This run uses the IHP SG13G2 PDK with a modified .lib file. The gates' delay, capacitance and power values were changed, so the results differ from those of the original IHP SG13G2. The other PDK files (.lef, .gds, wire RC) are unchanged.

`src/rtl/sobel_window_pkg.sv`:
```
// Shared constants and types for the sobel_window edge detector.
package sobel_window_pkg;

  localparam int PIX_W_DEF = 8;
  localparam int ROW_DEF   = 125;
  localparam int GRAD_W    = 11;
  localparam int COL_W     = 15;

  typedef enum logic [1:0] {
    STEP_TOP  = 2'd0,
    STEP_MID  = 2'd1,
    STEP_BOT  = 2'd2,
    STEP_NONE = 2'd3
  } step_e;

  // Absolute value of a gradient; |-1020| still fits the unsigned range.
  function automatic logic [GRAD_W-1:0] abs_grad(input logic signed [GRAD_W-1:0] g);
    return g[GRAD_W-1] ? GRAD_W'(-g) : GRAD_W'(g);
  endfunction

endpackage

```
`src/rtl/sobel_window_gradient.sv`:
```
// Combinational Sobel kernels over a 3x3 window; win[row][col], col 0 oldest.
module sobel_gradient
  import sobel_window_pkg::*;
#(
  parameter int PIX_W = PIX_W_DEF
) (
  input  logic [2:0][2:0][PIX_W-1:0] win,
  output logic signed [GRAD_W-1:0]   gx,
  output logic signed [GRAD_W-1:0]   gy
);

  logic signed [GRAD_W-1:0] p [3][3];

  always_comb begin
    for (int r = 0; r < 3; r++) begin
      for (int c = 0; c < 3; c++) begin
        p[r][c] = signed'(GRAD_W'(win[r][c]));
      end
    end
    gx = (p[0][2] + (p[1][2] <<< 1) + p[2][2]) - (p[0][0] + (p[1][0] <<< 1) + p[2][0]);
    gy = (p[2][0] + (p[2][1] <<< 1) + p[2][2]) - (p[0][0] + (p[0][1] <<< 1) + p[0][2]);
  end

endmodule

```
`src/rtl/sobel_window.sv`:
```
// Column-assembling 3x3 Sobel edge detector with a two-stage gradient/threshold pipeline.
// Optional macro SOBEL_MAG_OUT_EN exposes the registered magnitude on mag_out.
module sobel_window
  import sobel_window_pkg::*;
#(
  parameter int ROW    = ROW_DEF,
  parameter int PIX_W  = PIX_W_DEF,
  parameter int THRESH = 100
) (
  input  logic              clk,
  input  logic              reset,
  input  logic              LOCKED,
  input  logic              sof,
  input  logic              pixel_valid,
  input  logic [1:0]        step_in,
  input  logic [PIX_W-1:0]  pixel_in,
  output logic              edge_valid,
  output logic [PIX_W-1:0]  edge_out,
  output logic [COL_W-1:0]  col_out
`ifdef SOBEL_MAG_OUT_EN
  ,
  output logic [GRAD_W-1:0] mag_out
`endif
);

  localparam int POS_W = (ROW > 1) ? $clog2(ROW) : 1;
  localparam logic [POS_W-1:0]  POS_LAST = POS_W'(ROW - 1);
  localparam logic [GRAD_W-1:0] THR      = GRAD_W'(THRESH);

  logic [2:0][2:0][PIX_W-1:0] win_q;
  logic [PIX_W-1:0]           top_q, mid_q;
  logic                       have_top_q, have_mid_q;
  logic [COL_W-1:0]           col_cnt_q, win_col_q, g_col_q;
  logic [POS_W-1:0]           pos_q;
  logic [1:0]                 fill_q;
  logic                       win_new_q, g_valid_q;
  logic signed [GRAD_W-1:0]   gx, gy, gx_q, gy_q;
  logic [GRAD_W-1:0]          mag;
  step_e                      step;

  // A start-of-frame makes the same-cycle sample the first of the new frame,
  // so the frame state is viewed as already cleared before the sample acts.
  logic             sof_acc;
  logic             b_top, b_mid;
  logic [COL_W-1:0] b_col;
  logic [POS_W-1:0] b_pos;
  logic [1:0]       b_fill;

  assign sof_acc = LOCKED & sof;
  assign b_top   = sof_acc ? 1'b0 : have_top_q;
  assign b_mid   = sof_acc ? 1'b0 : have_mid_q;
  assign b_col   = sof_acc ? '0 : col_cnt_q;
  assign b_pos   = sof_acc ? '0 : pos_q;
  assign b_fill  = sof_acc ? '0 : fill_q;
  assign step    = step_e'(step_in);
  assign mag     = abs_grad(gx_q) + abs_grad(gy_q);

  sobel_gradient #(.PIX_W(PIX_W)) u_gradient (
    .win (win_q),
    .gx  (gx),
    .gy  (gy)
  );

`ifdef SOBEL_MAG_OUT_EN
  logic [GRAD_W-1:0] mag_q;
  assign mag_out = mag_q;
`endif

  // NOTE: the window is a small register array, not a RAM, so it takes the async reset like any other state.
  always_ff @(posedge clk or negedge reset) begin
    if (!reset) begin
      win_q      <= '0;
      top_q      <= '0;
      mid_q      <= '0;
      have_top_q <= 1'b0;
      have_mid_q <= 1'b0;
      col_cnt_q  <= '0;
      pos_q      <= '0;
      fill_q     <= '0;
      win_new_q  <= 1'b0;
      win_col_q  <= '0;
      g_valid_q  <= 1'b0;
      gx_q       <= '0;
      gy_q       <= '0;
      g_col_q    <= '0;
      edge_valid <= 1'b0;
      edge_out   <= '0;
      col_out    <= '0;
`ifdef SOBEL_MAG_OUT_EN
      mag_q      <= '0;
`endif
    end else if (LOCKED) begin
      have_top_q <= b_top;
      have_mid_q <= b_mid;
      col_cnt_q  <= b_col;
      pos_q      <= b_pos;
      fill_q     <= b_fill;
      win_new_q  <= 1'b0;
      if (pixel_valid) begin
        case (step)
          STEP_TOP: begin
            top_q      <= pixel_in;
            have_top_q <= 1'b1;
            have_mid_q <= 1'b0;
          end
          STEP_MID: if (b_top) begin
            mid_q      <= pixel_in;
            have_mid_q <= 1'b1;
          end
          STEP_BOT: if (b_top && b_mid) begin
            for (int r = 0; r < 3; r++) begin
              win_q[r][0] <= win_q[r][1];
              win_q[r][1] <= win_q[r][2];
            end
            win_q[0][2] <= top_q;
            win_q[1][2] <= mid_q;
            win_q[2][2] <= pixel_in;
            have_top_q  <= 1'b0;
            have_mid_q  <= 1'b0;
            col_cnt_q   <= b_col + COL_W'(1);
            pos_q       <= (b_pos == POS_LAST) ? '0 : b_pos + POS_W'(1);
            fill_q      <= (b_fill == 2'd3) ? b_fill : b_fill + 2'd1;
            // Only windows of three columns from the same row are reported.
            win_new_q   <= (b_fill >= 2'd2) && (b_pos >= POS_W'(2));
            win_col_q   <= b_col - COL_W'(1);
          end
          default: ;
        endcase
      end
      g_valid_q <= win_new_q;
      if (win_new_q) begin
        gx_q    <= gx;
        gy_q    <= gy;
        g_col_q <= win_col_q;
      end
      edge_valid <= g_valid_q;
      if (g_valid_q) begin
        edge_out <= (mag > THR) ? '1 : '0;
        col_out  <= g_col_q;
`ifdef SOBEL_MAG_OUT_EN
        mag_q    <= mag;
`endif
      end
    end else begin
      // The strobe already shown this cycle must not repeat while frozen.
      edge_valid <= 1'b0;
    end
  end

endmodule

```
`config.mk`:
```
export PLATFORM = ihp-sg13g2
export DESIGN_NAME = sobel_window
export DESIGN_NICKNAME = d
export VERILOG_FILES = /design/src/rtl/sobel_window_pkg.sv /design/src/rtl/sobel_window_gradient.sv /design/src/rtl/sobel_window.sv
export SDC_FILE = /design/constraint.sdc
export NUM_CORES = 1
export LEC_CHECK = 0
export BUFFER_PORTS_ARGS = -buffer_cell sg13g2_buf_4
export CORE_MARGIN = 25
export CORE_UTILIZATION = 64
export CTS_BUF_LIST = sg13g2_buf_8
export CTS_CLUSTER_SIZE = 4
export DETAILED_ROUTE_END_ITERATION = 10
export LIB_FILES = /design/modified/sg13g2_stdcell_typ_1p20V_25C.lib
export MAX_ROUTING_LAYER = Metal4
export PLACE_DENSITY = 0.89
export SLEW_MARGIN = 20
export SYNTH_ARGS = -nofsm -noshare
export SYNTH_HDL_FRONTEND = slang
export SYNTH_SLANG_ARGS = --single-unit
```
`constraint.sdc`:
```
create_clock -name clk -period 4.67 [get_ports clk]
set_input_delay 0.2335 -clock clk [delete_from_list [all_inputs] [get_ports clk]]
set_output_delay 0.2335 -clock clk [all_outputs]
set_load 0.02 [all_outputs]
```
`ihp-sg13g2_excerpts/config.mk`:
```
# From ihp-sg13g2/config.mk (excerpt)
# A value set with ?= is a default, which the design's own settings replace.
export DONT_USE_CELLS += \
sg13g2_lgcp_1 \
sg13g2_sighold \
sg13g2_slgcp_1 \
sg13g2_dfrbp_2
export IO_PLACER_V ?= Metal2
export IO_PLACER_H ?= Metal3
export CORE_MARGIN ?= 17.5
export PLACE_DENSITY ?= 0.65
export MIN_ROUTING_LAYER    ?= Metal2
export MAX_ROUTING_LAYER    ?= Metal5
```
`ihp-sg13g2_excerpts/tech.lef`:
```
# From ihp-sg13g2/lef/sg13g2_tech.lef (excerpt)
LAYER Metal1
  TYPE ROUTING ;
  DIRECTION HORIZONTAL ;
  PITCH 0.42 ;
  WIDTH 0.16 ;
END Metal1
LAYER Metal2
  TYPE ROUTING ;
  DIRECTION VERTICAL ;
  PITCH 0.48 ;
  WIDTH 0.20 ;
END Metal2
LAYER Metal3
  TYPE ROUTING ;
  DIRECTION HORIZONTAL ;
  PITCH 0.42 ;
  WIDTH 0.20 ;
END Metal3
LAYER Metal4
  TYPE ROUTING ;
  DIRECTION VERTICAL ;
  PITCH 0.48 ;
  WIDTH 0.20 ;
END Metal4
LAYER Metal5
  TYPE ROUTING ;
  DIRECTION HORIZONTAL ;
  PITCH 0.42 ;
  WIDTH 0.20 ;
END Metal5
# From ihp-sg13g2/lef/sg13g2_stdcell.lef (excerpt)
SITE CoreSite
  CLASS CORE ;
  SIZE 0.48 BY 3.78 ;
END CoreSite
```
`ihp-sg13g2_excerpts/setRC.tcl`:
```
# From ihp-sg13g2/setRC.tcl (excerpt)
# kohm/um and pF/um, for estimates until the routed wires are extracted.
set_layer_rc -layer Metal2 -resistance 2.53519E-03 -capacitance 1.69121E-04
set_layer_rc -layer Metal3 -resistance 1.54329E-03 -capacitance 1.82832E-04
set_layer_rc -layer Metal4 -resistance 6.31424E-04 -capacitance 1.66454E-04
set_layer_rc -layer Metal5 -resistance 6.84051E-04 -capacitance 8.57431E-05
set_wire_rc -signal -resistance 2.07259E-03 -capacitance 1.73072E-04
set_wire_rc -clock -resistance 2.48603E-03 -capacitance 1.44812E-04
```
`ihp-sg13g2_excerpts/modified/cells.lib`:
```
/* modified .lib: these are not the original PDK's values */
/* Excerpt of the modified library that the flow read. It holds, for a selection of cell families,
   the type with the most total area after synthesis (run 1). It also covers part of the worst setup
   path after layout (run 1). Some of that path's arcs have their delay table, with only the index
   points near the path's slews and loads. Where several tables fit an arc's edges, the slowest sets
   its delay; tables that set no delay on this path are left out. Further tables are examples, with
   their first few index points only. Other cells, attributes and tables are omitted. */
/* /design/modified/sg13g2_stdcell_typ_1p20V_25C.lib (modified) */
library (sg13g2_stdcell_typ_1p20V_25C) {
  delay_model : table_lookup;
  capacitive_load_unit (1,pf);
  leakage_power_unit : "1pW";
  time_unit : "1ns";
  voltage_unit : "1V";
  input_threshold_pct_fall : 50;
  input_threshold_pct_rise : 50;
  nom_voltage : 1.2;
  output_threshold_pct_fall : 50;
  output_threshold_pct_rise : 50;
  slew_lower_threshold_pct_fall : 20;
  slew_lower_threshold_pct_rise : 20;
  slew_upper_threshold_pct_fall : 80;
  slew_upper_threshold_pct_rise : 80;
  power_lut_template (POWER_7x7ds1) {
    variable_1 : input_transition_time;
    variable_2 : total_output_net_capacitance;
  }
  lu_table_template (TIMING_DELAY_7x7ds1) {
    variable_1 : input_net_transition;
    variable_2 : total_output_net_capacitance;
  }
  power_lut_template (passive_POWER_7x1ds1) {
    variable_1 : input_transition_time;
  }
  cell (sg13g2_a21oi_1) {
    area : 9.072;
    cell_leakage_power : 91.5816;
    pin (Y) {
      direction : "output";
      function : "!((A1*A2)+B1)";
      max_capacitance : 0.3;
    }
    pin (A1) {
      direction : "input";
      capacitance : 0.00304406;
    }
    pin (A2) {
      direction : "input";
      capacitance : 0.00307998;
    }
    pin (B1) {
      direction : "input";
      capacitance : 0.00290707;
    }
  }
  cell (sg13g2_a22oi_1) {
    area : 10.8486;
    pin (Y) {
      direction : "output";
      function : "!((A1*A2)+(B1*B2))";
      max_capacitance : 0.3;
      timing () {
        related_pin : "A2";
        timing_sense : negative_unate;
        timing_type : combinational;
        when : "(A1 * B1)";
        cell_fall (TIMING_DELAY_7x7ds1) {
          index_1 ("0.0186, 0.0966, 0.174");
          index_2 ("0.001, 0.0234");
          values ( \
            "0.0537044, 0.159121", \
            "0.0872139, 0.200559", \
            "0.110011, 0.236812" \
          );
        }
      }
    }
    pin (A1) {
      direction : "input";
      capacitance : 0.00313465;
    }
    pin (A2) {
      direction : "input";
      capacitance : 0.00312665;
    }
    pin (B1) {
      direction : "input";
      capacitance : 0.00306825;
    }
    pin (B2) {
      direction : "input";
      capacitance : 0.00304554;
    }
  }
  cell (sg13g2_and2_1) {
    area : 9.072;
    cell_leakage_power : 72.9333;
    pin (X) {
      direction : "output";
      function : "(A*B)";
      max_capacitance : 0.3;
    }
    pin (A) {
      direction : "input";
      capacitance : 0.00195777;
    }
    pin (B) {
      direction : "input";
      capacitance : 0.00195281;
    }
  }
  cell (sg13g2_and3_1) {
    area : 12.7008;
    pin (X) {
      direction : "output";
      function : "(A*B*C)";
      max_capacitance : 0.3;
      timing () {
        related_pin : "B";
        timing_sense : positive_unate;
        timing_type : combinational;
        cell_fall (TIMING_DELAY_7x7ds1) {
          index_1 ("0.0966, 0.174");
          index_2 ("0.001, 0.0234");
          values ( \
            "0.147597, 0.232111", \
            "0.182539, 0.269509" \
          );
        }
      }
    }
    pin (A) {
      direction : "input";
      capacitance : 0.0019525;
    }
    pin (B) {
      direction : "input";
      capacitance : 0.0019361;
    }
    pin (C) {
      direction : "input";
      capacitance : 0.00194231;
    }
  }
  cell (sg13g2_buf_1) {
    area : 7.2576;
    cell_leakage_power : 98.1821;
    pin (X) {
      direction : "output";
      function : "A";
      max_capacitance : 0.3;
      timing () {
        related_pin : "A";
        timing_sense : positive_unate;
        timing_type : combinational;
        cell_rise (TIMING_DELAY_7x7ds1) {
          index_1 ("0.0186, 0.0966, 0.174");
          index_2 ("0.039, 0.0648");
          values ( \
            "0.254226, 0.36931", \
            "0.3086, 0.423504", \
            "0.342949, 0.458046" \
          );
        }
      }
    }
    pin (A) {
      direction : "input";
      capacitance : 0.00242183;
    }
  }
  cell (sg13g2_dfrbpq_1) {
    area : 48.9888;
    cell_leakage_power : 285.889;
    pin (Q) {
      direction : "output";
      function : "IQ";
      max_capacitance : 0.3;
      timing () {
        related_pin : "CLK";
        timing_sense : non_unate;
        timing_type : rising_edge;
        cell_rise (TIMING_DELAY_7x7ds1) {
          index_1 ("0.0186, 0.0966");
          index_2 ("0.001, 0.0234");
          values ( \
            "0.19539, 0.276945", \
            "0.242354, 0.324627" \
          );
        }
      }
    }
    pin (CLK) {
      direction : "input";
      capacitance : 0.00202187;
      internal_power () {
        rise_power (passive_POWER_7x1ds1) {
          index_1 ("0.0186, 0.0966");
          values ( \
            "0.00651761, 0.00628969" \
          );
        }
      }
    }
    pin (D) {
      direction : "input";
      capacitance : 0.00103632;
    }
    pin (RESET_B) {
      direction : "input";
      capacitance : 0.00371326;
    }
    ff (IQ,IQN) {
      clear : "RESET_B'";
      clocked_on : "CLK";
      next_state : "D";
    }
  }
  cell (sg13g2_inv_1) {
    area : 5.4432;
    cell_leakage_power : 35.2818;
    pin (Y) {
      direction : "output";
      function : "!(A)";
      max_capacitance : 0.3;
      timing () {
        related_pin : "A";
        timing_sense : negative_unate;
        timing_type : combinational;
        cell_rise (TIMING_DELAY_7x7ds1) {
          index_1 ("0.0186, 0.0966, 0.174");
          index_2 ("0.001, 0.0234");
          values ( \
            "0.0261172, 0.107819", \
            "0.0505884, 0.161771", \
            "0.0628133, 0.204508" \
          );
        }
      }
    }
    pin (A) {
      direction : "input";
      capacitance : 0.00263805;
    }
  }
  cell (sg13g2_mux2_1) {
    area : 18.144;
    cell_leakage_power : 192.144;
    pin (X) {
      direction : "output";
      function : "(!S*A0)+(S*A1)";
      max_capacitance : 0.3;
      timing () {
        related_pin : "A0";
        timing_sense : positive_unate;
        timing_type : combinational;
        cell_rise (TIMING_DELAY_7x7ds1) {
          index_1 ("0.0186, 0.0966");
          index_2 ("0.001, 0.0234");
          values ( \
            "0.080873, 0.153164", \
            "0.117227, 0.189858" \
          );
        }
      }
      internal_power () {
        related_pin : "S";
        rise_power (POWER_7x7ds1) {
          index_1 ("0.0186, 0.0966, 0.174");
          index_2 ("0.001, 0.0234, 0.039");
          values ( \
            "0.00726142, 0.0075659, 0.0075879", \
            "0.00718834, 0.00747738, 0.0075241", \
            "0.00716338, 0.00739578, 0.00744506" \
          );
        }
      }
    }
    pin (A0) {
      direction : "input";
      capacitance : 0.00291958;
    }
    pin (A1) {
      direction : "input";
      capacitance : 0.00302884;
    }
    pin (S) {
      direction : "input";
      capacitance : 0.00530283;
    }
  }
  cell (sg13g2_nand2_1) {
    area : 7.2576;
    cell_leakage_power : 43.8726;
    pin (Y) {
      direction : "output";
      function : "!(A*B)";
      max_capacitance : 0.3;
    }
    pin (A) {
      direction : "input";
      capacitance : 0.00291479;
    }
    pin (B) {
      direction : "input";
      capacitance : 0.0030079;
    }
  }
  cell (sg13g2_nand2_2) {
    area : 10.8864;
    pin (Y) {
      direction : "output";
      function : "!(A*B)";
      max_capacitance : 0.6;
      timing () {
        related_pin : "A";
        timing_sense : negative_unate;
        timing_type : combinational;
        cell_fall (TIMING_DELAY_7x7ds1) {
          index_1 ("0.174, 0.3294");
          index_2 ("0.001, 0.0468, 0.078");
          values ( \
            "0.0634824, 0.216135, 0.291142", \
            "0.0801523, 0.275538, 0.363221" \
          );
        }
      }
    }
    pin (A) {
      direction : "input";
      capacitance : 0.00564754;
    }
    pin (B) {
      direction : "input";
      capacitance : 0.00577026;
    }
  }
  cell (sg13g2_nor2_1) {
    area : 7.2576;
    cell_leakage_power : 43.1202;
    pin (Y) {
      direction : "output";
      function : "!(A+B)";
      max_capacitance : 0.3;
    }
    pin (A) {
      direction : "input";
      capacitance : 0.00297987;
    }
    pin (B) {
      direction : "input";
      capacitance : 0.00286068;
    }
  }
  cell (sg13g2_nor4_1) {
    area : 10.8864;
    pin (Y) {
      direction : "output";
      function : "!(A+B+C+D)";
      max_capacitance : 0.3;
      timing () {
        related_pin : "B";
        timing_sense : negative_unate;
        timing_type : combinational;
        cell_fall (TIMING_DELAY_7x7ds1) {
          index_1 ("0.174, 0.3294");
          index_2 ("0.001, 0.0234");
          values ( \
            "0.0997017, 0.202946", \
            "0.132111, 0.271299" \
          );
        }
      }
    }
    pin (A) {
      direction : "input";
      capacitance : 0.00292701;
    }
    pin (B) {
      direction : "input";
      capacitance : 0.00294294;
    }
    pin (C) {
      direction : "input";
      capacitance : 0.00291288;
    }
    pin (D) {
      direction : "input";
      capacitance : 0.00277594;
    }
  }
  cell (sg13g2_o21ai_1) {
    area : 9.072;
    cell_leakage_power : 100.046;
    pin (Y) {
      direction : "output";
      function : "!((A1+A2)*B1)";
      max_capacitance : 0.3;
      timing () {
        related_pin : "A1";
        timing_sense : negative_unate;
        timing_type : combinational;
        cell_fall (TIMING_DELAY_7x7ds1) {
          index_1 ("0.174, 0.3294");
          index_2 ("0.001, 0.0234, 0.039");
          values ( \
            "0.112357, 0.257873, 0.342566", \
            "0.139338, 0.318186, 0.412439" \
          );
        }
      }
    }
    pin (A1) {
      direction : "input";
      capacitance : 0.00367499;
    }
    pin (A2) {
      direction : "input";
      capacitance : 0.00364125;
    }
    pin (B1) {
      direction : "input";
      capacitance : 0.0034985;
    }
  }
  cell (sg13g2_or2_1) {
    area : 9.072;
    cell_leakage_power : 118.342;
    pin (X) {
      direction : "output";
      function : "(A+B)";
      max_capacitance : 0.3;
      timing () {
        related_pin : "A";
        timing_sense : positive_unate;
        timing_type : combinational;
        cell_rise (TIMING_DELAY_7x7ds1) {
          index_1 ("0.0186, 0.0966, 0.174");
          index_2 ("0.001, 0.0234");
          values ( \
            "0.0648217, 0.140692", \
            "0.10756, 0.184032", \
            "0.135122, 0.212594" \
          );
        }
      }
    }
    pin (A) {
      direction : "input";
      capacitance : 0.00180219;
    }
    pin (B) {
      direction : "input";
      capacitance : 0.0016769;
    }
  }
  cell (sg13g2_xnor2_1) {
    area : 14.5152;
    cell_leakage_power : 103.227;
    pin (Y) {
      direction : "output";
      function : "!(A^B)";
      max_capacitance : 0.3;
      internal_power () {
        related_pin : "B";
        rise_power (POWER_7x7ds1) {
          index_1 ("0.0186, 0.0966, 0.174");
          index_2 ("0.001, 0.0234");
          values ( \
            "0.00668191, 0.00665414", \
            "0.00639867, 0.0065311", \
            "0.00640336, 0.00654281" \
          );
        }
      }
    }
    pin (A) {
      direction : "input";
      capacitance : 0.00562179;
    }
    pin (B) {
      direction : "input";
      capacitance : 0.00508831;
    }
  }
  cell (sg13g2_xor2_1) {
    area : 14.5152;
    pin (X) {
      direction : "output";
      function : "(A^B)";
      max_capacitance : 0.3;
      timing () {
        related_pin : "A";
        timing_sense : positive_unate;
        timing_type : combinational;
        when : "!B";
        cell_rise (TIMING_DELAY_7x7ds1) {
          index_1 ("0.174, 0.3294");
          index_2 ("0.001, 0.0234");
          values ( \
            "0.195074, 0.388516", \
            "0.248688, 0.441067" \
          );
        }
      }
    }
    pin (A) {
      direction : "input";
      capacitance : 0.00574527;
    }
    pin (B) {
      direction : "input";
      capacitance : 0.00513561;
    }
  }
}
```
Results with the modified .lib:
* Yosys cells after proc, flatten, opt, wreduce, memory -nomap -nowiden
Cells that the tools add are included.
Word-level totals: latch bits 0, flip-flop bits (word level) 192, bits in writable memories 0, input port bits 15, word-level logic and storage cells 88, memory bits (read-only) 0, memories kept 0
Operators by class: bitwise logic cells 1, $mul 0, divide/modulo/power cells 0, mux-type cells 30, magnitude comparators 3, shifts and indexed selects 0, add/subtract/negate cells 17, equal/unequal tests 4, reductions and logical operators 8
Operators by type and width (count):
- $mux 15 | 4
- $add 8x9->10 | 4
- $mux 7 | 5
- $add 11x9->11 | 3
- $mux 11 | 2
- $neg 11->11 | 2
- $sub 11x11->11 | 2
- $add 15x1->15 const B | 1
- $sub 15x1->15 const B | 1
- $add 10x8->11 | 1
- $add 11x11->11 | 1
- $gt 11x7->1 const B | 1
- $mux 1 | 11
- $mux 2 | 5
- $mux 8 | 1
- $reduce_and 4->1 | 2
- $add 7x1->7 const B | 1
- $eq 7x7->1 const B | 1
- $ge 7x2->1 const B | 1
- $eq 2x2->1 const B | 2
- $reduce_and 2->1 | 2
- $pmux 1 s3 | 1
- $reduce_and 3->1 | 1
- $add 2x1->2 const B | 1
- other kinds (6) | 7

* Logic depth before layout (Yosys ltp)
Gate-level depths: netlist (run 1).
word-level depth 7, mapped depth 19, mapped depth without buffers 15

* Cells and area by module
Synthesis (run 1) repeated with hierarchy kept, for this count alone.
Second synthesis, totals: cell total of the unflattened synthesis 1333, area, all modules 21817.6 um2
By module, submodules not included:
- sobel_window | area each 15110.1 um2, cells an instance 681, instances 1, seq. area each 9062.9 um2
- sobel_gradient | area each 6707.5 um2, cells an instance 652, instances 1, seq. area each 0.0 um2

* Worst setup path before layout (run 1)
No wires, ideal clock.
path kind reg-to-reg, from reg win_q[1] in the netlist's numbering, to reg gx_q[8], library setup time 0.170 ns, cell stages (with the launch flop) 18, slack 1.387 ns, required time 4.500 ns, data arrival time 3.113 ns, path through dfrbpq_1 buf_8 nand2_2 xor2_1 xnor2_1 xnor2_1 xor2_1 o21ai_1 and3_1 buf_4 nor3_2 nor4_1 nor3_2 a22oi_1 o21ai_1 a21oi_2 xnor2_1 o21ai_1
Between the ends: word-level cells in the longest chain between the ends 3
Ends and longest elaborated chain:
- start: declaration | RTL line sobel_window.sv:30 | logic [2:0][2:0][PIX_W-1:0] win_q;
- start signal: indexed assignment | RTL line sobel_window.sv:112 | win_q[r][0] <= win_q[r][1];
- start signal: indexed assignment | RTL line sobel_window.sv:113 | win_q[r][1] <= win_q[r][2];
- $add 8x9->10 | RTL line sobel_window_gradient.sv:20 | gx = (p[0][2] + (p[1][2] <<< 1) + p[2][2]) - (p[0][0] + (p[1][0] <<< 1) + p[2][0]);
- $add 11x9->11 | RTL line sobel_window_gradient.sv:20
- $sub 11x11->11 | RTL line sobel_window_gradient.sv:20
- end signal: assignment | RTL line sobel_window.sv:132 | gx_q <= gx;
- end: declaration | RTL line sobel_window.sv:37 | logic signed [GRAD_W-1:0] gx, gy, gx_q, gy_q;
No other way between the ends. A chain may end at the register's enable or synchronous reset.

* Final worst setup path (run 1)
from reg win_q[1] in the netlist's numbering, to reg gx_q[10]
Same word-level chain as after synthesis.

* Cells and area after synthesis (run 1), for the excerpt's cell types
Cells by type:
- dfrbpq_1 | count 184, total area 9013.9 um2
- mux2_1 | count 109, total area 1977.7 um2
- xnor2_1 | count 129, total area 1872.5 um2
- o21ai_1 | count 126, total area 1143.1 um2
- nand2_1 | count 129, total area 936.2 um2
- buf_1 | count 92, total area 667.7 um2
- xor2_1 | count 46, total area 667.7 um2
- nor2_1 | count 88, total area 638.7 um2
- a21oi_1 | count 69, total area 626.0 um2
- and2_1 | count 32, total area 290.3 um2
- inv_1 | count 51, total area 277.6 um2
- a22oi_1 | count 20, total area 217.0 um2
- and3_1 | count 15, total area 190.5 um2
- or2_1 | count 21, total area 190.5 um2
- nor4_1 | count 11, total area 119.8 um2
- nand2_2 | count 2, total area 21.8 um2
- other types (16) | count 244, total area 2701.6 um2
- all cells | count 1368, total area 21552.5 um2

* Cell delays on the worst setup path of the routed design (run 1)
Loads are pin plus wire capacitance. Wire resistance can move a delay away from a plain table lookup.
Start of the path: path kind reg-to-reg, launch clock arrival 0.5414 ns
Arc by arc:
- dfrbpq_1 | pins CLK -> Q, edge in and out rise -> rise, wire delay to the input 0.0000 ns, input transition 0.0417 ns, fanout 5, load capacitance 0.0206 pF, cell delay 0.2809 ns, output arrival 0.8223 ns
- buf_1 | pins A -> X, edge in and out rise -> rise, wire delay to the input 0.0001 ns, input transition 0.1137 ns, fanout 8, load capacitance 0.0434 pF, cell delay 0.3355 ns, output arrival 1.1579 ns
- nand2_2 | pins A -> Y, edge in and out rise -> fall, wire delay to the input 0.0002 ns, input transition 0.2908 ns, fanout 1, load capacitance 0.0057 pF, cell delay 0.0949 ns, output arrival 1.2530 ns
- xor2_1 | pins B -> X, edge in and out fall -> rise, wire delay to the input 0.0000 ns, input transition 0.0724 ns, fanout 2, load capacitance 0.0188 pF, cell delay 0.2582 ns, output arrival 1.5113 ns
- xnor2_1 | pins A -> Y, edge in and out rise -> rise, wire delay to the input 0.0004 ns, input transition 0.2638 ns, fanout 1, load capacitance 0.0084 pF, cell delay 0.2430 ns, output arrival 1.7546 ns
- xnor2_1 | pins B -> Y, edge in and out rise -> rise, wire delay to the input 0.0001 ns, input transition 0.2002 ns, fanout 4, load capacitance 0.0208 pF, cell delay 0.3528 ns, output arrival 2.1075 ns
- xor2_1 | pins A -> X, edge in and out rise -> rise, wire delay to the input 0.0002 ns, input transition 0.3167 ns, fanout 4, load capacitance 0.0201 pF, cell delay 0.4082 ns, output arrival 2.5158 ns
- o21ai_1 | pins A1 -> Y, edge in and out rise -> fall, wire delay to the input 0.0001 ns, input transition 0.3168 ns, fanout 2, load capacitance 0.0074 pF, cell delay 0.1879 ns, output arrival 2.7038 ns
- and3_1 | pins B -> X, edge in and out fall -> fall, wire delay to the input 0.0000 ns, input transition 0.1187 ns, fanout 4, load capacitance 0.0187 pF, cell delay 0.2249 ns, output arrival 2.9287 ns
- nor3_2 | pins A -> Y, edge in and out fall -> rise, wire delay to the input 0.0001 ns, input transition 0.0990 ns, fanout 5, load capacitance 0.0245 pF, cell delay 0.2438 ns, output arrival 3.1725 ns
- nor4_1 | pins B -> Y, edge in and out rise -> fall, wire delay to the input 0.0004 ns, input transition 0.2261 ns, fanout 1, load capacitance 0.0075 pF, cell delay 0.1438 ns, output arrival 3.3168 ns
- nor3_2 | pins B -> Y, edge in and out fall -> rise, wire delay to the input 0.0001 ns, input transition 0.0938 ns, fanout 1, load capacitance 0.0046 pF, cell delay 0.1265 ns, output arrival 3.4434 ns
- a22oi_1 | pins A2 -> Y, edge in and out rise -> fall, wire delay to the input 0.0000 ns, input transition 0.0891 ns, fanout 2, load capacitance 0.0122 pF, cell delay 0.1403 ns, output arrival 3.5838 ns
- o21ai_1 | pins A1 -> Y, edge in and out fall -> rise, wire delay to the input 0.0001 ns, input transition 0.1295 ns, fanout 3, load capacitance 0.0178 pF, cell delay 0.2833 ns, output arrival 3.8672 ns
- a21oi_2 | pins A2 -> Y, edge in and out rise -> fall, wire delay to the input 0.0002 ns, input transition 0.2594 ns, fanout 4, load capacitance 0.0213 pF, cell delay 0.1784 ns, output arrival 4.0458 ns
- nor4_1 | pins C -> Y, edge in and out fall -> rise, wire delay to the input 0.0004 ns, input transition 0.1159 ns, fanout 1, load capacitance 0.0044 pF, cell delay 0.2020 ns, output arrival 4.2482 ns
- nor4_1 | pins B -> Y, edge in and out rise -> fall, wire delay to the input 0.0000 ns, input transition 0.1910 ns, fanout 1, load capacitance 0.0016 pF, cell delay 0.1060 ns, output arrival 4.3542 ns
End of the path: data arrival time 4.3542 ns, required time 5.0766 ns, slack 0.7224 ns

Results with the modified .lib:
==> summary.md, run 1 <==
| Metric | Value |
|---|---|
| Outcome | finished, violations left |
| Failing checks | fanout limit |
| Final Critical Period | 3.95 ns |
| Mapped Cells | 1,368 |
| Post-cts repair resize count | 0 |
| Synth-to-layout area growth | 7.75% |
| Drt first pass iters | 5 |
| Final TNS setup | 0 ns |
| Antenna violations before repair | 0 |
| Share of cells above drive strength 1 | 0.0679 |
| Nets | 1,468 |
| Final setup viols | 0 |
| Top Usage Layer GRT | Metal2 |
| MaxCap Viol Count | 0 |
| Post-route ant nets | 0 |
| Port Buffer Count | 38 |
| CTS sink cnt | 184 |
| Peak supply drop | 2.06 mV |
| Routed wl Metal3 | 15.3 mm |
| Max Clock Skew | 0.0217 ns |
| Diode count | 0 |
| DRT Metal2 WL | 18.8 mm |
| CP max FO | 8 |
| TritonCTS clock tree | built |
| Vias per cell | 6.52 |
| Detailed placer's ending HPWL | 26.9 mm |
| Die ar. | 54,500 sq um |
| Synth warnings | 1 |
| Pins Over Slew Limit | 0 |
| Metal2 usage | 0.224 |
| IO Count | 39 |
| Global-route wire length before repair | 58.3 mm |
| # DRC | 0 |
| Worst slew pin tran | 0.713 ns |
| Sequential fraction of the synthesis area | 0.418 |
| Synth top area share | 0.418 |
| Cts hold-fix bufs | 13 |
| Synth unique cells | 32 |
| Final wirelength | 35.5 mm |
| Metal4 Track Usage GR | 0.000399 |
| Vias | 9,517 |
| Crit. End Element | flip-flop |
| Layout Cells excl Fill | 1,459 |
| Number of global-route vias before repair | 9,397 |
| P_sw | 549 uW |
| Max-fanout violation count | 1 |
| Pre-CTS WS | 0.786 ns |
| Tcrit/Tclk final | 0.845 |
| Largest net degree at the start of global routing | 17 |
| Filler Cells Inserted | 1,480 |
| Critical Path AT | 4.35 ns |
| Metal4 wire len | 1.29 mm |
| Tightest Hold Check Type | primary input to flip-flop |
| Yosys top cell by area | dfrbpq_1 |
| Post-Syn Area per Cell | 15.8 sq um |
| Max Fclk | 253 MHz |
| Switch share | 0.208 |
| Die width | 234 um |
| Worst setup SP type | flip-flop |
| Starting Density | 0.650 |
| Slew HR | 0.716 |
| H-Tree Level Count | 5 |
| Pwr dens | 114 nW/um^2 |
| Final hold viol count | 0 |
| Critical path class | flip-flop to flip-flop |
| Clock Path Buffers | 3 |
| Detailed Route Iter0 Violations | 674 |
| Final worst slack | 0.722 ns |
| Syn Nets | 1,383 |
| Mapped cell area | 21,600 sq um |
| Inserted Clock Buffers | 49 |
| RSZ-0062 raised after global routing | false |
| Yosys reg bits | 184 |
| Reg2reg setup slack | 0.72 ns |
| RD Place Congestion | 0.632 |
| Critical Path RT | 5.08 ns |
| # Taps | 0 |
| WL/cell | 24.3 um |
| Area contributors post-synth | dfrbpq_1, mux2_1, xnor2_1 |
| Post-CTS Setup Inserts | 0 |
| GRT Util Overall | 0.120 |
| GRT Metal3 Usage | 0.133 |
| FP Rows | 48 |
| Part of the power in registers | 0.490 |
| Clk pwr share | 0.439 |
| Inst Count DP | 1,389 |
| Gate power share | 0.072 |
| Clk Latency, worst-skew pair | 0.56 ns |
| Leakage | 0.451 uW |
| Core Box Area | 33,200 sq um |
| Worst-path clk slew | 0.05 ns |
| Height of the die | 234 um |
| Pint | 2090 uW |
| Grt ovf | 0 |
| CTS root buf | buf_8 |
-- cell usage in the layout, fill, tap and decap left out, drive strengths merged, types with 27 or more instances in the layout --
cell type / synthesis / layout
nand3: 38 / 38
nor2: 92 / 92
inv: 51 / 59
dfrbpq: 184 / 184
o21ai: 126 / 126
a21o: 33 / 33
xnor2: 129 / 129
xor2: 46 / 46
nand2: 131 / 131
nor3: 42 / 42
a21oi: 73 / 73
nor2b: 27 / 27
and2: 32 / 32
mux2: 109 / 109
buf: 112 / 182
-- flip-flops by register name, summed over array words and instances (netlist names), 2 cells and up --
signal and flops:
fill_q 2, win_q 72, col_cnt_q 15, pos_q 7
win_col_q 15, g_col_q 15, gy_q 10, gx_q 11
col_out 15, mid_q 8, top_q 8
-- synth_stat cells, drive strengths merged --
cell type,n
nor3,42
nor2b,27
nand3,38
xor2,46
a21oi,73
a22oi,20
or2,21
nand3b,8
and2,32
and3,15
a221oi,18
xnor2,129
nand2,131
nand2b,26
inv,51
buf,112
dfrbpq,184
or3,2
mux2,109
nand4,17
nor4,11
and4,5
nor2,92
a21o,33
o21ai,126
-- routing by layer --
metal | vias to the layer above | share of wire
Metal2 | 4301 | 0.53
Metal3 | 268 | 0.43
Metal4 | 0 | 0.036
Metal1 | 4948 | -
Metal5 | - | 0
-- cells by family (layout without fill, tap and decap cells) --
kind of cell    count (synthesis)  after routing  share of synthesized area
compound gates                270            270                      0.126
xor+xnor                      175            175                      0.118
buf+inv                       163            254                     0.0584
flops                         184            184                      0.418
mux                           109            109                     0.0918
simple gates                  467            467                      0.187
-- layout make-up --
class	count	area, sq um	area share
timing repair buffer	146	1450	0.0626
clock inverter	8	43.5	0.00188
clock buffer	49	1160	0.0498
inverter	51	278	0.0120
multi-input combinational	1021	11300	0.486
sequential	184	9010	0.388
-- per-stage QoR --
step                      power (uW)  hold WS (ns)  cell area, sq um   util
after floorplan                 1420         0.326             21600      -
final                           2640         0.126             23200  0.700
after global routing            2740        0.0734             23200  0.700
after CTS                       2650        0.0887             23200  0.700
after detailed placement        1490         0.347             21800  0.657
after global placement          1480         0.337             21800  0.657
-- power by group through the flow --
stage	Sequential, uW	Combinational (uW)	Clock, uW
final	1290	189	1160
after CTS	1290	189	1170
after global placement	1310	174	0
after global routing	1300	209	1230
after floorplan	1300	119	0
after detailed placement	1310	182	0
-- critical path, cell delays in order (launching register included) --
cell and delay [ns]:
dfrbpq_1 0.28, buf_1 0.34, nand2_2 0.09, xor2_1 0.26
xnor2_1 0.24, xnor2_1 0.35, xor2_1 0.41, o21ai_1 0.19
and3_1 0.22, nor3_2 0.24, nor4_1 0.14, nor3_2 0.13
a22oi_1 0.14, o21ai_1 0.28, a21oi_2 0.18, nor4_1 0.20
nor4_1 0.11
-- final timing paths --
check / start / to / depth (start not counted)
max: win_q[1]$_DFFE_PN0P_ / gx_q[10]$_DFFE_PN0P_ / 16
min in group asynchronous: reset / g_col_q[7]$_DFFE_PN0P_ / 2
max reg2reg: win_q[1]$_DFFE_PN0P_ / gx_q[10]$_DFFE_PN0P_ / 16
min: sof / col_cnt_q[5]$_DFFE_PN0P_ / 4
max in group asynchronous: reset / win_q[23]$_DFFE_PN0P_ / 5
min reg2reg: top_q[3]$_DFFE_PN0P_ / win_q[19]$_DFFE_PN0P_ / 2
No activity file was read; power rests on OpenSTA's default activity.
==> inputs of run 2 (changes only) <==
CORE_UTILIZATION = 58   (was 64)
PLACE_DENSITY = 0.85   (was 0.89)
clock period = 3.2 ns   (was 4.67 ns; I/O delays follow)
Results with the modified .lib:
==> summary.md, run 2 (synthesis gave the netlist of run 1 again) <==
| Metric | Value |
|---|---|
| Register name with the most flops | win_q |
| Detailed placer's ending HPWL | 28.6 mm |
| Failing checks | fanout limit, setup timing |
| Final hold viol count | 0 |
| Critical Path RT | 3.58 ns |
| Tcrit/Tclk final | 1.13 |
| RD Place Congestion | 0.632 |
| DRT Metal2 WL | 20.8 mm |
| Pre-CTS WS | -0.278 ns |
| Max reg flops | 72 |
| Buf+Inv Stages, Crit Path | 2 |
| WL/cell | 24.4 um |
| MaxCap Viol Count | 0 |
| Max Clock Skew | 0.0179 ns |
| H-Tree Level Count | 5 |
| Worst stage delay on the critical path | 0.31 ns |
| RSZ-0062 raised after global routing | true |
| IO Count | 39 |
| Outcome | finished, violations left |
| Worst-path clk slew | 0.04 ns |
| Metal4 wire len | 1.88 mm |
| Reg area | 9030 sq um |
| Nets | 1,622 |
| CP max-delay cell | a221oi_1 |
| Vias | 10,300 |
| Inst Count DP | 1,494 |
| TritonCTS clock tree | built |
| Critical Path AT | 4.01 ns |
| Detailed Route Iter0 Violations | 651 |
| Final wirelength | 39.3 mm |
| Max-fanout violation count | 1 |
| Filler Cells Inserted | 1,641 |
| FP Rows | 50 |
| Layout Cells excl Fill | 1,613 |
| Drt first pass iters | 5 |
| CP max FO | 7 |
| Max Fclk | 275 MHz |
| Clock Path Buffers | 3 |
| Core Box Area | 36,300 sq um |
| Commonest non-fill, non-tap cell in the layout | buf_1 |
| CTS root buf | buf_8 |
| Crit. End Element | flip-flop |
| Global-route wire length before repair | 63.4 mm |
| Die width | 243 um |
| Synth-to-layout area growth | 14.1% |
| Peak supply drop | 5.40 mV |
| Leakage | 0.525 uW |
| Inserted Clock Buffers | 49 |
| CTS sink cnt | 184 |
| Critical path's top delay family | compound AO/OA/AOI/OAI gates |
| Routed wl Metal3 | 16.7 mm |
| Tightest Hold Check Type | primary input to flip-flop |
| Most frequent cells in the layout | buf_1, dfrbpq_1, xnor2_1 |
| Final Critical Period | 3.63 ns |
| Starting Density | 0.594 |
| Height of the die | 243 um |
| Share of cells above drive strength 1 | 0.0911 |
| # DRC | 0 |
| GRT Util Overall | 0.121 |
| Port Buffer Count | 38 |
| Largest net degree at the start of global routing | 17 |
| Diode count | 0 |
| Post-route ant nets | 0 |
| Antenna violations before repair | 0 |
| Worst slew pin tran | 0.501 ns |
| Die ar. | 58,900 sq um |
| Total Power | 3900 uW |
| # Taps | 0 |
| Vias per cell | 6.39 |
| Critical path class | flip-flop to flip-flop |
| Pins Over Slew Limit | 0 |
| Grt ovf | 0 |
| Final setup viols | 11 |
| Final TNS setup | -3.68 ns |
| Clk Latency, worst-skew pair | 0.55 ns |
| Slew HR | 0.800 |
| Multi-input logic area | 11,400 sq um |
| Worst setup SP type | flip-flop |
| Critical-path cell list | buf_8 > buf_8 > nand3_1 > a221oi_1 > xnor2_1 > nand3_1 > a221oi_1 > a22oi_1 > o21ai_1 > a221oi_1 > nor4_2 > nor4_2 > o21ai_1 > nand3_1 > and2_2 > xnor2_1 > o21ai_1 |
| Final worst slack | -0.432 ns |
| Pwr dens | 158 nW/um^2 |
| Number of global-route vias before repair | 10,000 |
[run 2: cell count changes in the layout (fill, tap and decap cells not counted), sizes merged]
cell         delta
dlygate4sd3     -1
buf           +155
[run 2: final timing paths]
path	slack (ns)	to	startpoint	depth (start not counted)
min in group asynchronous	0.16	top_q[0]$_DFFE_PN0P_	reset	2
max in group asynchronous	2.12	col_out[7]$_DFFE_PN0P_	reset	4
setup / recovery	-0.43	gy_q[8]$_DFFE_PN0P_	win_q[1]$_DFFE_PN0P_	17
hold reg to reg	0.37	win_q[43]$_DFFE_PN0P_	mid_q[3]$_DFFE_PN0P_	2
setup reg to reg	-0.43	gy_q[8]$_DFFE_PN0P_	win_q[1]$_DFFE_PN0P_	17
hold / removal	0.08	gx_q[8]$_DFFE_PN0P_	LOCKED	3
[run 2: report_power, final]
group          internal [uW]  switching (uW)
clock network           1080             638
registers               1860            30.6
logic                    130             165
[run 2: through the flow]
| step | util | hold slack (ns) | area (sq um) |
|---|---|---|---|
| finish | 0.678 | 0.0791 | 24600 |
| global route | 0.678 | 0.0334 | 24600 |
| CTS | 0.673 | 0.0239 | 24400 |
| detailed placement | 0.626 | 0.355 | 22700 |
| global placement | 0.626 | 0.331 | 22700 |
| floorplan | - | 0.276 | 21600 |
[run 2: what timing repair did]
item	in CTS	in global routing
resized for setup	17	15
hold buffers	12	0
cloned	0	0
hold endpoints to repair	26	0
setup buffers	40	19
pin swaps	41	54
endpoints found under the setup margin	8	15
[run 2: metal layers]
metal | GRT usage | part of all wire
Metal4 | 0.000297 | 0.048
Metal3 | 0.133 | 0.42
Metal5 | - | 0
Metal2 | 0.227 | 0.53
[run 2: final cells by class]
class	count	area share
multi-input cells	1021	0.464
flip-flops and latches	184	0.367
repair buffers	300	0.109
clock buffers	49	0.0470
inverters	51	0.0113
clock inverters	8	0.00177
[run 2: worst min-delay path, cell delays in order]
cell and delay (ns):
buf_4 0.12, nand2_1 0.16, o21ai_1 0.14
==> inputs of run 3 (changes only) <==
CELL_PAD_IN_SITES_DETAIL_PLACEMENT = 0   (was unset)
CELL_PAD_IN_SITES_GLOBAL_PLACEMENT = 1   (was unset)
CORE_UTILIZATION = 47   (was 58)
Results with the modified .lib:
==> summary.md, run 3 (synthesis gave the netlist of run 1 again) <==
| Metric | Value |
|---|---|
| Core Box Area | 45,200 sq um |
| Crit. End Element | flip-flop |
| Post-route ant nets | 0 |
| Detailed Route Iter0 Violations | 452 |
| Inserted Clock Buffers | 49 |
| WL/cell | 22.8 um |
| Inst Count DP | 1,512 |
| Critical Path AT | 3.86 ns |
| Vias per cell | 5.99 |
| FP Rows | 56 |
| Most frequent cells in the layout | buf_1, dfrbpq_1, xnor2_1 |
| CP max FO | 3 |
| Critical path class | flip-flop to flip-flop |
| Worst stage delay on the critical path | 0.28 ns |
| Drt first pass iters | 5 |
| Pwr dens | 159 nW/um^2 |
| Failing checks | fanout limit, setup timing |
| Die width | 264 um |
| Worst-path clk slew | 0.05 ns |
| CTS root buf | buf_8 |
| Critical Path RT | 3.59 ns |
| H-Tree Level Count | 5 |
| Peak supply drop | 7.19 mV |
| Largest net degree at the start of global routing | 17 |
| Final std cell area, no fill | 24,500 sq um |
| Grt ovf | 0 |
| Critical-path cell list | buf_1 > buf_1 > xnor2_1 > xnor2_1 > xnor2_1 > and2_1 > a21oi_2 > o21ai_1 > a21oi_2 > nor4_2 > nor4_2 > o21ai_1 > buf_1 > nand4_1 > and2_1 > o21ai_1 > nand3b_1 |
| CP max-delay cell | xnor2_1 |
| Share of cells above drive strength 1 | 0.0872 |
| Final worst slack | -0.274 ns |
| Final setup viols | 9 |
| Height of the die | 264 um |
| Synth-to-layout area growth | 13.8% |
| Vias | 9,678 |
| Antenna violations before repair | 0 |
| Clock Path Buffers | 3 |
| Outcome | finished, violations left |
| IO Count | 39 |
| Placed Area | 22,800 sq um |
| Diode count | 0 |
| Slew HR | 0.819 |
| Die ar. | 69,800 sq um |
| Clk Latency, worst-skew pair | 0.55 ns |
| RD Place Congestion | 0.612 |
| Max-fanout violation count | 1 |
| Max Fclk | 288 MHz |
| RSZ-0062 raised after global routing | true |
| Filler Cells Inserted | 2,469 |
| Leakage | 0.800 uW |
| Tightest Hold Check Type | primary input to flip-flop |
| # DRC | 0 |
| Final hold viol count | 0 |
| Final wirelength | 36.9 mm |
| MaxCap Viol Count | 0 |
| GRT Util Overall | 0.0974 |
| Number of global-route vias before repair | 9,808 |
| CTS sink cnt | 184 |
| Register name with the most flops | win_q |
| TritonCTS clock tree | built |
| Layout Cells excl Fill | 1,617 |
| Max reg flops | 72 |
| Commonest non-fill, non-tap cell in the layout | buf_1 |
| Max Clock Skew | 0.0252 ns |
| Pins Over Slew Limit | 0 |
| Worst setup SP type | flip-flop |
| Port Buffer Count | 38 |
| Global-route wire length before repair | 60.4 mm |
| Detailed placer's ending HPWL | 28.1 mm |
| # Taps | 0 |
| Worst slew pin tran | 0.454 ns |
| Nets | 1,625 |
| Final Critical Period | 3.47 ns |
| Tcrit/Tclk final | 1.09 |
| Starting Density | 0.477 |
==> run 3: final cells by class <==
cell class                      instances  area, sq um  share of cell area
Clock buffer                           49         1160              0.0471
Timing Repair Buffer                  303         2640               0.108
Sequential cell                       184         9020               0.368
Inverter                               51          278              0.0113
Multi-Input combinational cell       1021        11400               0.464
Clock inverter                          9         49.0             0.00200
==> run 3: worst max-delay path, delay by kind of cell (launching register included) <==
| family | cells | cell delay, ns |
|---|---|---|
| XOR/XNOR | 3 | 0.76 |
| AO/OA/AOI/OAI | 5 | 0.83 |
| AND/OR/NAND/NOR | 6 | 0.98 |
| flip-flops | 1 | 0.26 |
| buffers and inverters | 3 | 0.49 |
==> run 3: timing repair <==
| action | 4_1_cts | 5_1_grt |
|---|---|---|
| hold endpoints to repair | 26 | 0 |
| setup buffers | 21 | 15 |
| pin swaps | 36 | 39 |
| hold buffers | 12 | 0 |
| resized for setup | 8 | 13 |
| endpoints found under the setup margin | 9 | 13 |
==> run 3: worst paths after layout <==
kind / cells after the start / to / slack, ns / from
max in group asynchronous: 4 / mid_q[4]$_DFFE_PN0P_ / 2.09 / reset
min: 4 / col_cnt_q[5]$_DFFE_PN0P_ / 0.11 / sof
min in group asynchronous: 2 / col_out[5]$_DFFE_PN0P_ / 0.17 / reset
min reg2reg: 2 / win_q[19]$_DFFE_PN0P_ / 0.35 / top_q[3]$_DFFE_PN0P_
max: 17 / gy_q[9]$_DFFE_PN0P_ / -0.27 / win_q[50]$_DFFE_PN0P_
max reg2reg: 17 / gy_q[9]$_DFFE_PN0P_ / -0.27 / win_q[50]$_DFFE_PN0P_
==> run 3: through the flow <==
stage                     worst slack, ns  total power, uW  setup TNS [ns]   util  hold slack [ns]
final                              -0.274             3900           -1.57  0.542            0.109
after global routing               -0.523             4080           -4.86  0.542            0.103
after CTS                          -0.199             3930           -1.20  0.539           0.0678
after detailed placement           -0.255             2190           -1.28  0.504            0.341
after global placement             -0.145             2180          -0.670  0.504            0.332
after floorplan                   -0.0112             2080         -0.0304      -            0.276
==> run 3: where the power goes <==
part	switching (uW)	internal [uW]
clock network	649	1080
logic	161	129
registers	28.2	1860
total	838	3060
==> run 3: per-layer routing <==
| layer | track usage | routed length, um |
|---|---|---|
| Metal2 | 0.173 | 19800 |
| Metal3 | 0.115 | 16500 |
| Metal4 | 0 | 578 |
| Metal5 | - | 0 |
